[config.mk]
export PLATFORM = ihp-sg13g2
export DESIGN_NAME = uart_frame_loader
export DESIGN_NICKNAME = d
export VERILOG_FILES = /design/src/rtl/uart_frame_loader.sv
export SDC_FILE = /design/constraint.sdc
export NUM_CORES = 1
export LEC_CHECK = 0
export ABC_CLOCK_PERIOD_IN_PS = 4100
export BUFFER_PORTS_ARGS = -buffer_cell sg13g2_buf_2
export CAP_MARGIN = 20
export CELL_PAD_IN_SITES_DETAIL_PLACEMENT = 0
export CELL_PAD_IN_SITES_GLOBAL_PLACEMENT = 1
export CORE_UTILIZATION = 51
export CTS_CLUSTER_SIZE = 4
export DETAILED_ROUTE_END_ITERATION = 16
export PLACE_DENSITY = 0.83
export SLEW_MARGIN = 20
export SYNTH_ARGS = -nofsm -noshare
export SYNTH_HDL_FRONTEND = slang
export SYNTH_SLANG_ARGS = --single-unit
[constraint.sdc]
create_clock -name clk -period 4.1 [get_ports clk]
set_input_delay 0.82 -clock clk [delete_from_list [all_inputs] [get_ports clk]]
set_output_delay 0.82 -clock clk [all_outputs]
set_load 0.1 [all_outputs]
[src/rtl/uart_frame_loader.sv]
// rtl/uart_frame_loader.sv - UART byte stream to 4-bit frame-buffer pixel loader
// Optional checksum stage enabled by defining UART_FRAME_LOADER_CHECKSUM_EN.
module uart_frame_loader #(
   parameter logic [7:0] SYNC_BYTE      = 8'hA5,
   parameter int         NUM_PIXELS     = 4096,
   parameter int         ADDR_W         = 13,
   parameter int         TIMEOUT_CYCLES = 1000000
) (
   input  logic              clk,
   input  logic              rst,
   input  logic [7:0]        rx_data,
   input  logic              rx_valid,
   output logic              wr_en,
   output logic [ADDR_W-1:0] wr_addr,
   output logic [3:0]        wr_data,
   output logic              busy,
   output logic              frame_done,
   output logic              err
);

   localparam int TMO_W = $clog2(TIMEOUT_CYCLES + 1);
   localparam logic [TMO_W-1:0]  TMO_LAST = TMO_W'(TIMEOUT_CYCLES - 1);
   localparam logic [ADDR_W:0]   PIX_END  = (ADDR_W + 1)'(NUM_PIXELS);

`ifdef UART_FRAME_LOADER_CHECKSUM_EN
   typedef enum logic [2:0] {S_IDLE, S_PAYLOAD, S_WR_HI, S_WR_LO, S_CHECK, S_DONE} state_t;
`else
   typedef enum logic [2:0] {S_IDLE, S_PAYLOAD, S_WR_HI, S_WR_LO, S_DONE} state_t;
`endif

   state_t            state_q;
   logic              wr_en_q;
   logic [ADDR_W-1:0] wr_addr_q;
   logic [3:0]        wr_data_q;
   logic              frame_done_q;
   logic              err_q;
   logic [ADDR_W:0]   pix_q;
   logic [TMO_W-1:0]  tmo_q;
   logic [3:0]        lo_q;
   logic              ovr_q;
`ifdef UART_FRAME_LOADER_CHECKSUM_EN
   logic [7:0]        csum_q;
`endif

   always_ff @(posedge clk) begin
      if (rst) begin
         state_q      <= S_IDLE;
         wr_en_q      <= 1'b0;
         wr_addr_q    <= '0;
         wr_data_q    <= '0;
         frame_done_q <= 1'b0;
         err_q        <= 1'b0;
         pix_q        <= '0;
         tmo_q        <= '0;
         lo_q         <= '0;
         ovr_q        <= 1'b0;
`ifdef UART_FRAME_LOADER_CHECKSUM_EN
         csum_q       <= '0;
`endif
      end else begin
         wr_en_q      <= 1'b0;
         frame_done_q <= 1'b0;
         err_q        <= 1'b0;
         case (state_q)
            S_IDLE: begin
               if (rx_valid && rx_data == SYNC_BYTE) begin
                  state_q <= S_PAYLOAD;
                  pix_q   <= '0;
                  tmo_q   <= '0;
`ifdef UART_FRAME_LOADER_CHECKSUM_EN
                  csum_q  <= '0;
`endif
               end
            end
            S_PAYLOAD: begin
               if (rx_valid) begin
                  // High nibble goes out now; low nibble is kept for the odd pixel.
                  lo_q      <= rx_data[3:0];
                  tmo_q     <= '0;
                  ovr_q     <= 1'b0;
                  wr_en_q   <= 1'b1;
                  wr_addr_q <= pix_q[ADDR_W-1:0];
                  wr_data_q <= rx_data[7:4];
`ifdef UART_FRAME_LOADER_CHECKSUM_EN
                  csum_q    <= csum_q ^ rx_data;
`endif
                  state_q   <= S_WR_HI;
               end else if (tmo_q == TMO_LAST) begin
                  err_q   <= 1'b1;
                  state_q <= S_IDLE;
               end else begin
                  tmo_q <= tmo_q + TMO_W'(1);
               end
            end
            S_WR_HI: begin
               wr_en_q   <= 1'b1;
               wr_addr_q <= {pix_q[ADDR_W-1:1], 1'b1};
               wr_data_q <= lo_q;
               pix_q     <= pix_q + (ADDR_W + 1)'(2);
               if (rx_valid) ovr_q <= 1'b1;
               state_q   <= S_WR_LO;
            end
            S_WR_LO: begin
               // A byte arriving mid-pair is dropped and the frame abandoned.
               if (ovr_q || rx_valid) begin
                  err_q   <= 1'b1;
                  state_q <= S_IDLE;
               end else if (pix_q == PIX_END) begin
`ifdef UART_FRAME_LOADER_CHECKSUM_EN
                  state_q      <= S_CHECK;
`else
                  frame_done_q <= 1'b1;
                  state_q      <= S_DONE;
`endif
               end else begin
                  state_q <= S_PAYLOAD;
               end
            end
`ifdef UART_FRAME_LOADER_CHECKSUM_EN
            S_CHECK: begin
               if (rx_valid) begin
                  tmo_q <= '0;
                  if (rx_data == csum_q) begin
                     frame_done_q <= 1'b1;
                     state_q      <= S_DONE;
                  end else begin
                     err_q   <= 1'b1;
                     state_q <= S_IDLE;
                  end
               end else if (tmo_q == TMO_LAST) begin
                  err_q   <= 1'b1;
                  state_q <= S_IDLE;
               end else begin
                  tmo_q <= tmo_q + TMO_W'(1);
               end
            end
`endif
            S_DONE:  state_q <= S_IDLE;
            default: state_q <= S_IDLE;
         endcase
      end
   end

   assign wr_en      = wr_en_q;
   assign wr_addr    = wr_addr_q;
   assign wr_data    = wr_data_q;
   assign busy       = (state_q != S_IDLE);
   assign frame_done = frame_done_q;
   assign err        = err_q;

endmodule

==> impl_metrics.json, run 1 <==
{
  "outcome": "complete, but fails checks",
  "failed_checks": "max-fanout violations",
  "cts.sink_count": 61,
  "port_buffers": 31,
  "fp.coreArea_mm2": 0.0108,
  "critPathMaxFanout": 8,
  "grt_pass1_wl_um": 16600,
  "cp_data_required_time_ns": 3.28,
  "via_per_inst": 5.66,
  "numCtsBuffers": 17,
  "gp_congestion": 0.466,
  "setup_tns_ns": 0,
  "yosysTopAreaCell": "dfrbpq_1",
  "htreeDepth": 4,
  "die_h_um": 141,
  "grt.metal3_usage_pct": 10.8,
  "grt_antenna_before_repair": 0,
  "diodes": 0,
  "hold_buffers": 0,
  "nets": 488,
  "wl_um": 10100,
  "grt_pass1_vias": 2750,
  "ys_ff_latch": 61,
  "syn2layout_area_growth_pct": 19.2,
  "avgSynthCellArea_um2": 15.9,
  "p_switching_mw": 0.187,
  "ios": 32,
  "drv_fanout": 1,
  "powerDensity_mw_per_mm2": 188,
  "vias": 2707,
  "overflow": 0,
  "die_w_um": 141,
  "comb_power_share_pct": 1.8,
  "syn_area_mm2": 0.00578,
  "drt-initial-drc-count": 117,
  "slew_headroom_pct": 85.9,
  "drtAntennaViolNets": 0,
  "clk_latency_ns": 0.33,
  "power.total_mw": 1.29,
  "cts_root_buffer": "buf_4",
  "busiest_layer": "Metal2",
  "start_util_pct": 53.4,
  "drc_errors": 0,
  "startpoint_type": "flop",
  "leakage_nw": 270,
  "synth_top_area_share_pct": 51.7,
  "max-vdd-ir-drop_v": 0.00324,
  "worstSetupPathType": "reg -> out",
  "grt_usage_pct": 7.41,
  "hold_viol": 0,
  "die_area_mm2": 0.0200,
  "cts.clk_slew.worst_paths_ns": 0.03,
  "yosysSeqAreaShare_pct": 51.7,
  "ctsResizeCount": 0,
  "drtPass1Iterations": 4,
  "drive_above_1_share_pct": 12.1,
  "postCtsSetupRepairBufs": 0,
  "cts_tree": "built",
  "synthCells": 364,
  "rsz0062_at_grt": "no",
  "hpwl_um": 7540,
  "fmax_mhz": 487,
  "worstPathArrival_ns": 1.23,
  "finalCritPeriodShare_pct": 50.1,
  "power_frac_seq_pct": 62.2,
  "r2r_setup_slack_ns": 2.51,
  "grt_max_degree": 17,
  "worstMarginPinSlew_ns": 0.353,
  "hp-class": "reg -> reg",
  "final_cell_mix": "dfrbpq_1 (61), tiehi (61), nand2_1 (53), a21oi_1 (49), nor2_1 (38)",
  "clock_path_buffers": 2,
  "endpoint_kind": "primary output",
  "grt_use_metal2_pct": 19.9,
  "internal-power_mw": 1.11,
  "rows": 27,
  "clkPwrFrac_pct": 36.0,
  "n_tap_cell": 0,
  "fin_crit_ns": 2.05,
  "ys_top_cells_by_area": "dfrbpq_1 (52%), a21oi_1 (7.7%), nand2_1 (6.7%), nor2_1 (4.8%), nor4_1 (2.6%)",
  "wl_per_cell_um": 21.0,
  "maxSlewViolCount": 0,
  "grt_use_metal4_pct": 0,
  "drv_cap": 0,
  "setup_violations": 0,
  "yosysWarningCount": 1,
  "synth_cell_types": 34,
  "sw_frac_of_total_pct": 14.5,
  "final.setup_skew_ns": 0.00366
}
metal layers:
metal / vias to the layer above / part of all wire, % / wire length [um]
Metal1: 1475 / - / -
Metal2: 1212 / 59 / 5960
Metal3: 20 / 40 / 4050
Metal4: 0 / 0.46 / 46
Metal5: - / 0 / 0
through the flow:
stage               worst slack [ns]  instances  util, %  instance area [um2]  hold slack [ns]
finish                          2.05        478     63.7                 6890            0.295
floorplan                       2.22        424        -                 6220            0.278
global route                    1.90        478     63.7                 6890            0.317
detailed placement              1.99        458     59.9                 6480            0.288
CTS                             2.01        478     63.7                 6890            0.297
global placement                2.01        458     59.9                 6480            0.283
cells by family after synthesis:
family / share of synthesized area, %
multiplexers: 0.314
other: 0.126
XOR/XNOR: 2.51
AND/OR/NAND/NOR: 28.9
flip-flops: 51.7
AO/OA/AOI/OAI: 12.4
buffers and inverters: 4.05
critical path, cell delays in order (launching register included):
cell and delay [ns]:
dfrbpq_1 0.24, nor2_1 0.27, nand2b_1 0.16, buf_2 0.23
state kept, by name, indices dropped and copies added, names as in the netlist:
register	count
ovr_q	1
err	1
wr_en	1
tmo_q	20
wr_addr	13
state_q	3
lo_q	4
frame_done	1
pix_q	13
wr_data	4
final cells by class:
class | count | area (um2)
fillers | 577 | 3930
multi-input cells | 271 | 2550
repair buffers | 51 | 426
flip-flops and latches | 61 | 2990
tie cells | 61 | 443
clock inverters | 3 | 16.3
inverters | 14 | 76.2
clock buffers | 17 | 392
power groups by stage:
stage | clock network (mW) | registers (mW) | logic [mW]
after detailed placement | 0 | 0.814 | 0.0226
after CTS | 0.471 | 0.805 | 0.0226
after floorplan | 0 | 0.814 | 0.0151
after global routing | 0.496 | 0.805 | 0.0268
final | 0.466 | 0.806 | 0.0235
after global placement | 0 | 0.814 | 0.0223
cells in the mapped netlist:
cell type	number
a21o_1	6
a21oi_1	49
a21oi_2	2
a22oi_1	2
and2_1	4
and3_1	4
and4_1	3
buf_1	14
buf_2	1
buf_8	2
dfrbpq_1	61
inv_1	14
mux2_1	1
nand2_1	53
nand2_2	1
nand2b_1	11
nand2b_2	1
nand3_1	13
nand3b_1	5
nand4_1	10
nor2_1	38
nor2_2	1
nor2b_1	3
nor3_1	10
nor3_2	1
nor4_1	14
nor4_2	2
o21ai_1	16
or2_1	4
or2_2	2
or3_1	4
or4_1	1
tiehi	1
xnor2_1	10
worst paths after layout:
kind                   start          to  cells past startpoint
setup / recovery  state_q[1]        busy                      3
hold / removal    wr_addr[6]  wr_addr[6]                      2
setup reg to reg   tmo_q[14]   tmo_q[18]                      7
hold reg to reg   wr_addr[6]  wr_addr[6]                      2
No activity file was read; power rests on OpenSTA's default activity.
==> run 2, diff against run 1 <==
--- a/config.mk
+++ b/config.mk
@@ -5,15 +5,15 @@
 export SDC_FILE = /design/constraint.sdc
 export NUM_CORES = 1
 export LEC_CHECK = 0
-export ABC_CLOCK_PERIOD_IN_PS = 4100
+export ABC_CLOCK_PERIOD_IN_PS = 1900
 export BUFFER_PORTS_ARGS = -buffer_cell sg13g2_buf_2
 export CAP_MARGIN = 20
 export CELL_PAD_IN_SITES_DETAIL_PLACEMENT = 0
 export CELL_PAD_IN_SITES_GLOBAL_PLACEMENT = 1
-export CORE_UTILIZATION = 51
+export CORE_UTILIZATION = 47
 export CTS_CLUSTER_SIZE = 4
 export DETAILED_ROUTE_END_ITERATION = 16
-export PLACE_DENSITY = 0.83
+export PLACE_DENSITY = 0.77
 export SLEW_MARGIN = 20
 export SYNTH_ARGS = -nofsm -noshare
 export SYNTH_HDL_FRONTEND = slang
==> constraint.sdc (replaced) <==
create_clock -name clk -period 1.9 [get_ports clk]
set_input_delay 0.38 -clock clk [delete_from_list [all_inputs] [get_ports clk]]
set_output_delay 0.38 -clock clk [all_outputs]
set_load 0.1 [all_outputs]
==> impl_metrics.json, run 2 (synthesized netlist as in run 1, its figures left out) <==
{
  "drive_above_1_share_pct": 12.6,
  "ios": 32,
  "drv_fanout": 1,
  "reg2reg_to": "tmo_q[15]",
  "fin_util_pct": 59.0,
  "cpLargestDelayFamily": "simple AND/OR/NAND/NOR gates",
  "largest_register_ff_count": 20,
  "outcome": "complete, but fails checks",
  "grt_max_degree": 17,
  "drv_cap": 0,
  "regMostFlops": "tmo_q",
  "via_per_inst": 5.62,
  "power_frac_seq_pct": 62.2,
  "setup_tns_ns": 0,
  "worstSetupPathType": "reg -> out",
  "r2r_cells": 7,
  "critical_path.cell_chain": "nor2_1 -> nand2b_1 -> buf_2",
  "die_h_um": 146,
  "drc_errors": 0,
  "fmax_mhz": 599,
  "clock_path_buffers": 2,
  "final_cell_mix": "dfrbpq_1 (61), tiehi (61), nand2_1 (53), a21oi_1 (49), nor2_1 (38)",
  "critPathMaxFanout": 8,
  "comb_power_share_pct": 1.8,
  "drtAntennaViolNets": 0,
  "cts.clk_slew.worst_paths_ns": 0.03,
  "hold-worst-slack_ns": 0.206,
  "slew_headroom_pct": 84.2,
  "grt_antenna_before_repair": 0,
  "gp_congestion": 0.470,
  "critPathMaxStageDelay_ns": 0.29,
  "htreeDepth": 4,
  "cts_tree": "built",
  "nets": 488,
  "grt_pass1_vias": 2831,
  "overflow": 0,
  "wl_per_cell_um": 21.2,
  "cts_root_buffer": "buf_4",
  "power.total_mw": 2.79,
  "max-vdd-ir-drop_v": 0.00474,
  "rr_startpoint": "tmo_q[14]",
  "rows": 28,
  "drt-initial-drc-count": 145,
  "diodes": 0,
  "wl_um": 10100,
  "n_tap_cell": 0,
  "worstPathArrival_ns": 1.29,
  "hold_viol": 0,
  "drtPass1Iterations": 4,
  "final.setup_skew_ns": 0.00463,
  "worstMarginPinSlew_ns": 0.396,
  "r2r_setup_slack_ns": 0.24,
  "hpwl_um": 7490,
  "numCtsBuffers": 17,
  "crit_path_top_delay_cell": "nor2_1",
  "leakage_nw": 321,
  "failed_checks": "max-fanout violations",
  "p_switching_mw": 0.405,
  "cp_data_required_time_ns": 1.52,
  "start_util_pct": 49.5,
  "endpoint_kind": "primary output",
  "place_inst": 458,
  "rsz0062_at_grt": "no",
  "fin_cells": 478,
  "hp-class": "in -> reg",
  "setup_violations": 0,
  "finalCritPeriodShare_pct": 87.8,
  "clkPwrFrac_pct": 36.0,
  "syn2layout_area_growth_pct": 19.3,
  "port_buffers": 31,
  "postCtsSetupRepairBufs": 0,
  "path_depth": 3,
  "cts.sink_count": 61,
  "path_buf_inv": 1,
  "powerDensity_mw_per_mm2": 405,
  "crit_start": "state_q[1]",
  "ctsResizeCount": 0,
  "hold_buffers": 0,
  "vias": 2685,
  "die_area_mm2": 0.0213,
  "grt_usage_pct": 6.97,
  "clk_latency_ns": 0.33,
  "cp-endpoint": "busy",
  "internal-power_mw": 2.39,
  "fin_crit_ns": 1.67,
  "startpoint_type": "flop",
  "maxSlewViolCount": 0,
  "die_w_um": 146,
  "sw_frac_of_total_pct": 14.5,
  "grt_pass1_wl_um": 16900,
  "fp.coreArea_mm2": 0.0117
}
run 2: cell count changes in the layout (fill, tap and decap cells not counted):
cell and change:
buf_1 -2, buf_2 +2
run 2: layer usage:
metal / track usage [%] / up-vias / wire length [um]
Metal1: - / 1471 / -
Metal2: 18.5 / 1184 / 5800
Metal3: 10.3 / 30 / 4180
Metal4: 0 / 0 / 139
Metal5: 0 / - / 0
run 2: power by group through the flow:
| stage | clock network [mW] | logic, mW | registers (mW) |
|---|---|---|---|
| 4_1_cts | 1.03 | 0.0487 | 1.74 |
| 2_1_floorplan | 0 | 0.0326 | 1.76 |
| 5_1_grt | 1.09 | 0.0580 | 1.74 |
| 3_3_place_gp | 0 | 0.0485 | 1.76 |
| 3_5_place_dp | 0 | 0.0485 | 1.76 |
| 6_report | 1.00 | 0.0502 | 1.74 |
run 2: how the worst min path moves through the flow:
| stage | from | endpoint | slack [ns] | depth (start not counted) |
|---|---|---|---|---|
| finish | rst | pix_q[10] | 0.21 | 2 |
| global route | rst | pix_q[10] | 0.19 | 2 |
| CTS | rst | pix_q[10] | 0.19 | 2 |
| detailed placement | wr_addr[4] | wr_addr[4] | 0.29 | 2 |
| global placement | wr_addr[8] | wr_addr[8] | 0.28 | 2 |
| floorplan | lo_q[0] | lo_q[0] | 0.28 | 2 |
run 2: final cells by class:
class | count | area (um2)
fillers | 667 | 4790
flip-flops and latches | 61 | 2990
multi-input cells | 271 | 2550
tie cells | 61 | 443
repair buffers | 51 | 430
clock buffers | 17 | 392
inverters | 14 | 76.2
clock inverters | 3 | 16.3
run 2: per-stage QoR:
step	instance area, um2	setup WS [ns]
global route	6900	0.0440
global placement	6490	0.236
floorplan	6220	0.283
CTS	6900	0.206
finish	6900	0.232
detailed placement	6490	0.204
==> run 3, diff against run 2 <==
--- a/config.mk
+++ b/config.mk
@@ -11,7 +11,7 @@
 export CELL_PAD_IN_SITES_DETAIL_PLACEMENT = 0
 export CELL_PAD_IN_SITES_GLOBAL_PLACEMENT = 1
 export CORE_UTILIZATION = 47
-export CTS_CLUSTER_SIZE = 4
+export CTS_BUF_LIST = sg13g2_buf_16
 export DETAILED_ROUTE_END_ITERATION = 16
 export PLACE_DENSITY = 0.77
 export SLEW_MARGIN = 20
==> impl_metrics.json, run 3 (synthesized netlist as in run 1, its figures left out) <==
{
  "die_area_mm2": 0.0213,
  "grt_pass1_vias": 2835,
  "slew_headroom_pct": 83.8,
  "wl_um": 10000,
  "fp.coreArea_mm2": 0.0117,
  "nets": 488,
  "finalCritPeriodShare_pct": 87.5,
  "cts.clk_slew.worst_paths_ns": 0.02,
  "cts_tree": "built",
  "cp_data_required_time_ns": 1.99,
  "fillerInstances": 630,
  "setup_tns_ns": 0,
  "max-vdd-ir-drop_v": 0.00746,
  "failed_checks": "max-fanout violations",
  "leakage_nw": 311,
  "critical_path.cell_chain": "nand3_1 -> nor4_1 -> and4_1 -> buf_1 -> nor3_2 -> nor2_1 -> a21o_1",
  "htreeDepth": 4,
  "vias": 2694,
  "drive_above_1_share_pct": 12.6,
  "fin_cells": 478,
  "clk_latency_ns": 0.21,
  "p_switching_mw": 0.511,
  "critPathMaxFanout": 7,
  "die_h_um": 146,
  "powerDensity_mw_per_mm2": 489,
  "hp-class": "reg -> reg",
  "postCtsSetupRepairBufs": 0,
  "ios": 32,
  "via_per_inst": 5.64,
  "endpoint_kind": "flop",
  "maxSlewViolCount": 0,
  "rsz0062_at_grt": "no",
  "final_cell_mix": "dfrbpq_1 (61), tiehi (61), nand2_1 (53), a21oi_1 (49), nor2_1 (38)",
  "n_tap_cell": 0,
  "final.setup_skew_ns": 0.00616,
  "worstMarginPinSlew_ns": 0.407,
  "wl_metal4_um": 153,
  "regMostFlops": "tmo_q",
  "cts_root_buffer": "buf_16",
  "wl_per_cell_um": 21.0,
  "syn2layout_area_growth_pct": 25.9,
  "rows": 28,
  "final_area_mm2": 0.00728,
  "drv_cap": 0,
  "path_buf_inv": 1,
  "cts.sink_count": 61,
  "internal-power_mw": 3.05,
  "metal2_length_um": 5680,
  "numCtsBuffers": 17,
  "cpLargestDelayFamily": "simple AND/OR/NAND/NOR gates",
  "setup_violations": 0,
  "clkPwrFrac_pct": 49.6,
  "drtAntennaViolNets": 0,
  "grt_pass1_wl_um": 17000,
  "crit_path_top_delay_cell": "nor4_1",
  "die_w_um": 146,
  "port_buffers": 31,
  "fmax_mhz": 601,
  "place_inst": 458,
  "grt_use_metal4_pct": 0,
  "hold_buffers": 0,
  "power_frac_seq_pct": 49.0,
  "hold_viol": 0,
  "dr_wl_metal3_um": 4190,
  "start_util_pct": 49.5,
  "place_area_mm2": 0.00649,
  "grt_usage_pct": 7.00,
  "worstPathArrival_ns": 1.76,
  "grt.metal3_usage_pct": 10.4,
  "drt-initial-drc-count": 142,
  "busiest_layer": "Metal2",
  "outcome": "complete, but fails checks",
  "gp_congestion": 0.470,
  "grt_antenna_before_repair": 0,
  "critPathMaxStageDelay_ns": 0.34,
  "worstSetupPathType": "reg -> reg",
  "comb_power_share_pct": 1.4,
  "hpwl_um": 7490,
  "drc_errors": 0,
  "diodes": 0,
  "ctsResizeCount": 0,
  "startpoint_type": "flop",
  "drv_fanout": 1,
  "grt_use_metal2_pct": 18.6,
  "drtPass1Iterations": 4,
  "power.total_mw": 3.56,
  "fin_crit_ns": 1.66,
  "grt_max_degree": 17,
  "clock_path_buffers": 2,
  "largest_register_ff_count": 20,
  "overflow": 0,
  "sw_frac_of_total_pct": 14.4
}
## run 3: power by group through the flow
stage               Combinational, mW  Sequential [mW]  Clock [mW]
detailed placement             0.0485             1.76           0
global placement               0.0485             1.76           0
CTS                            0.0485             1.74        1.79
floorplan                      0.0326             1.76           0
finish                         0.0502             1.74        1.76
global route                   0.0578             1.74        1.84
## run 3: worst paths after layout
path	startpoint	slack [ns]	cells past startpoint	end
worst min register to register	wr_addr[8]	0.29	2	wr_addr[8]
worst max-delay path	tmo_q[14]	0.24	7	tmo_q[14]
worst min-delay path	wr_addr[8]	0.29	2	wr_addr[8]
worst max register to register	tmo_q[14]	0.24	7	tmo_q[14]
## run 3: final cells by class
type	instances	area [um2]	share of cell area (%)
sequential	61	2990	41.1
multi-input combinational	271	2550	35.1
clock buffer	17	771	10.6
tie	61	443	6.08
timing repair buffer	51	430	5.91
inverter	14	76.2	1.05
clock inverter	3	16.3	0.224
## run 3: layer usage
layer	share of wire, %	vias up
Metal3	42	35
Metal2	57	1184
Metal1	-	1475
Metal5	0	-
Metal4	1.5	0
## run 3: worst reg2reg max path, delay by kind of cell (launching register included)
kind	cells	stage delay, ns
compound gates	1	0.14
buf+inv	1	0.15
flops	1	0.23
simple gates	5	1.03
## run 3: per-stage QoR
step / setup slack [ns] / hold WS [ns] / utilization, %
CTS: 0.261 / 0.295 / 62.3
global route: 0.0536 / 0.313 / 62.3
global placement: 0.236 / 0.282 / 55.5
finish: 0.237 / 0.293 / 62.3
floorplan: 0.283 / 0.278 / -
detailed placement: 0.204 / 0.288 / 55.5
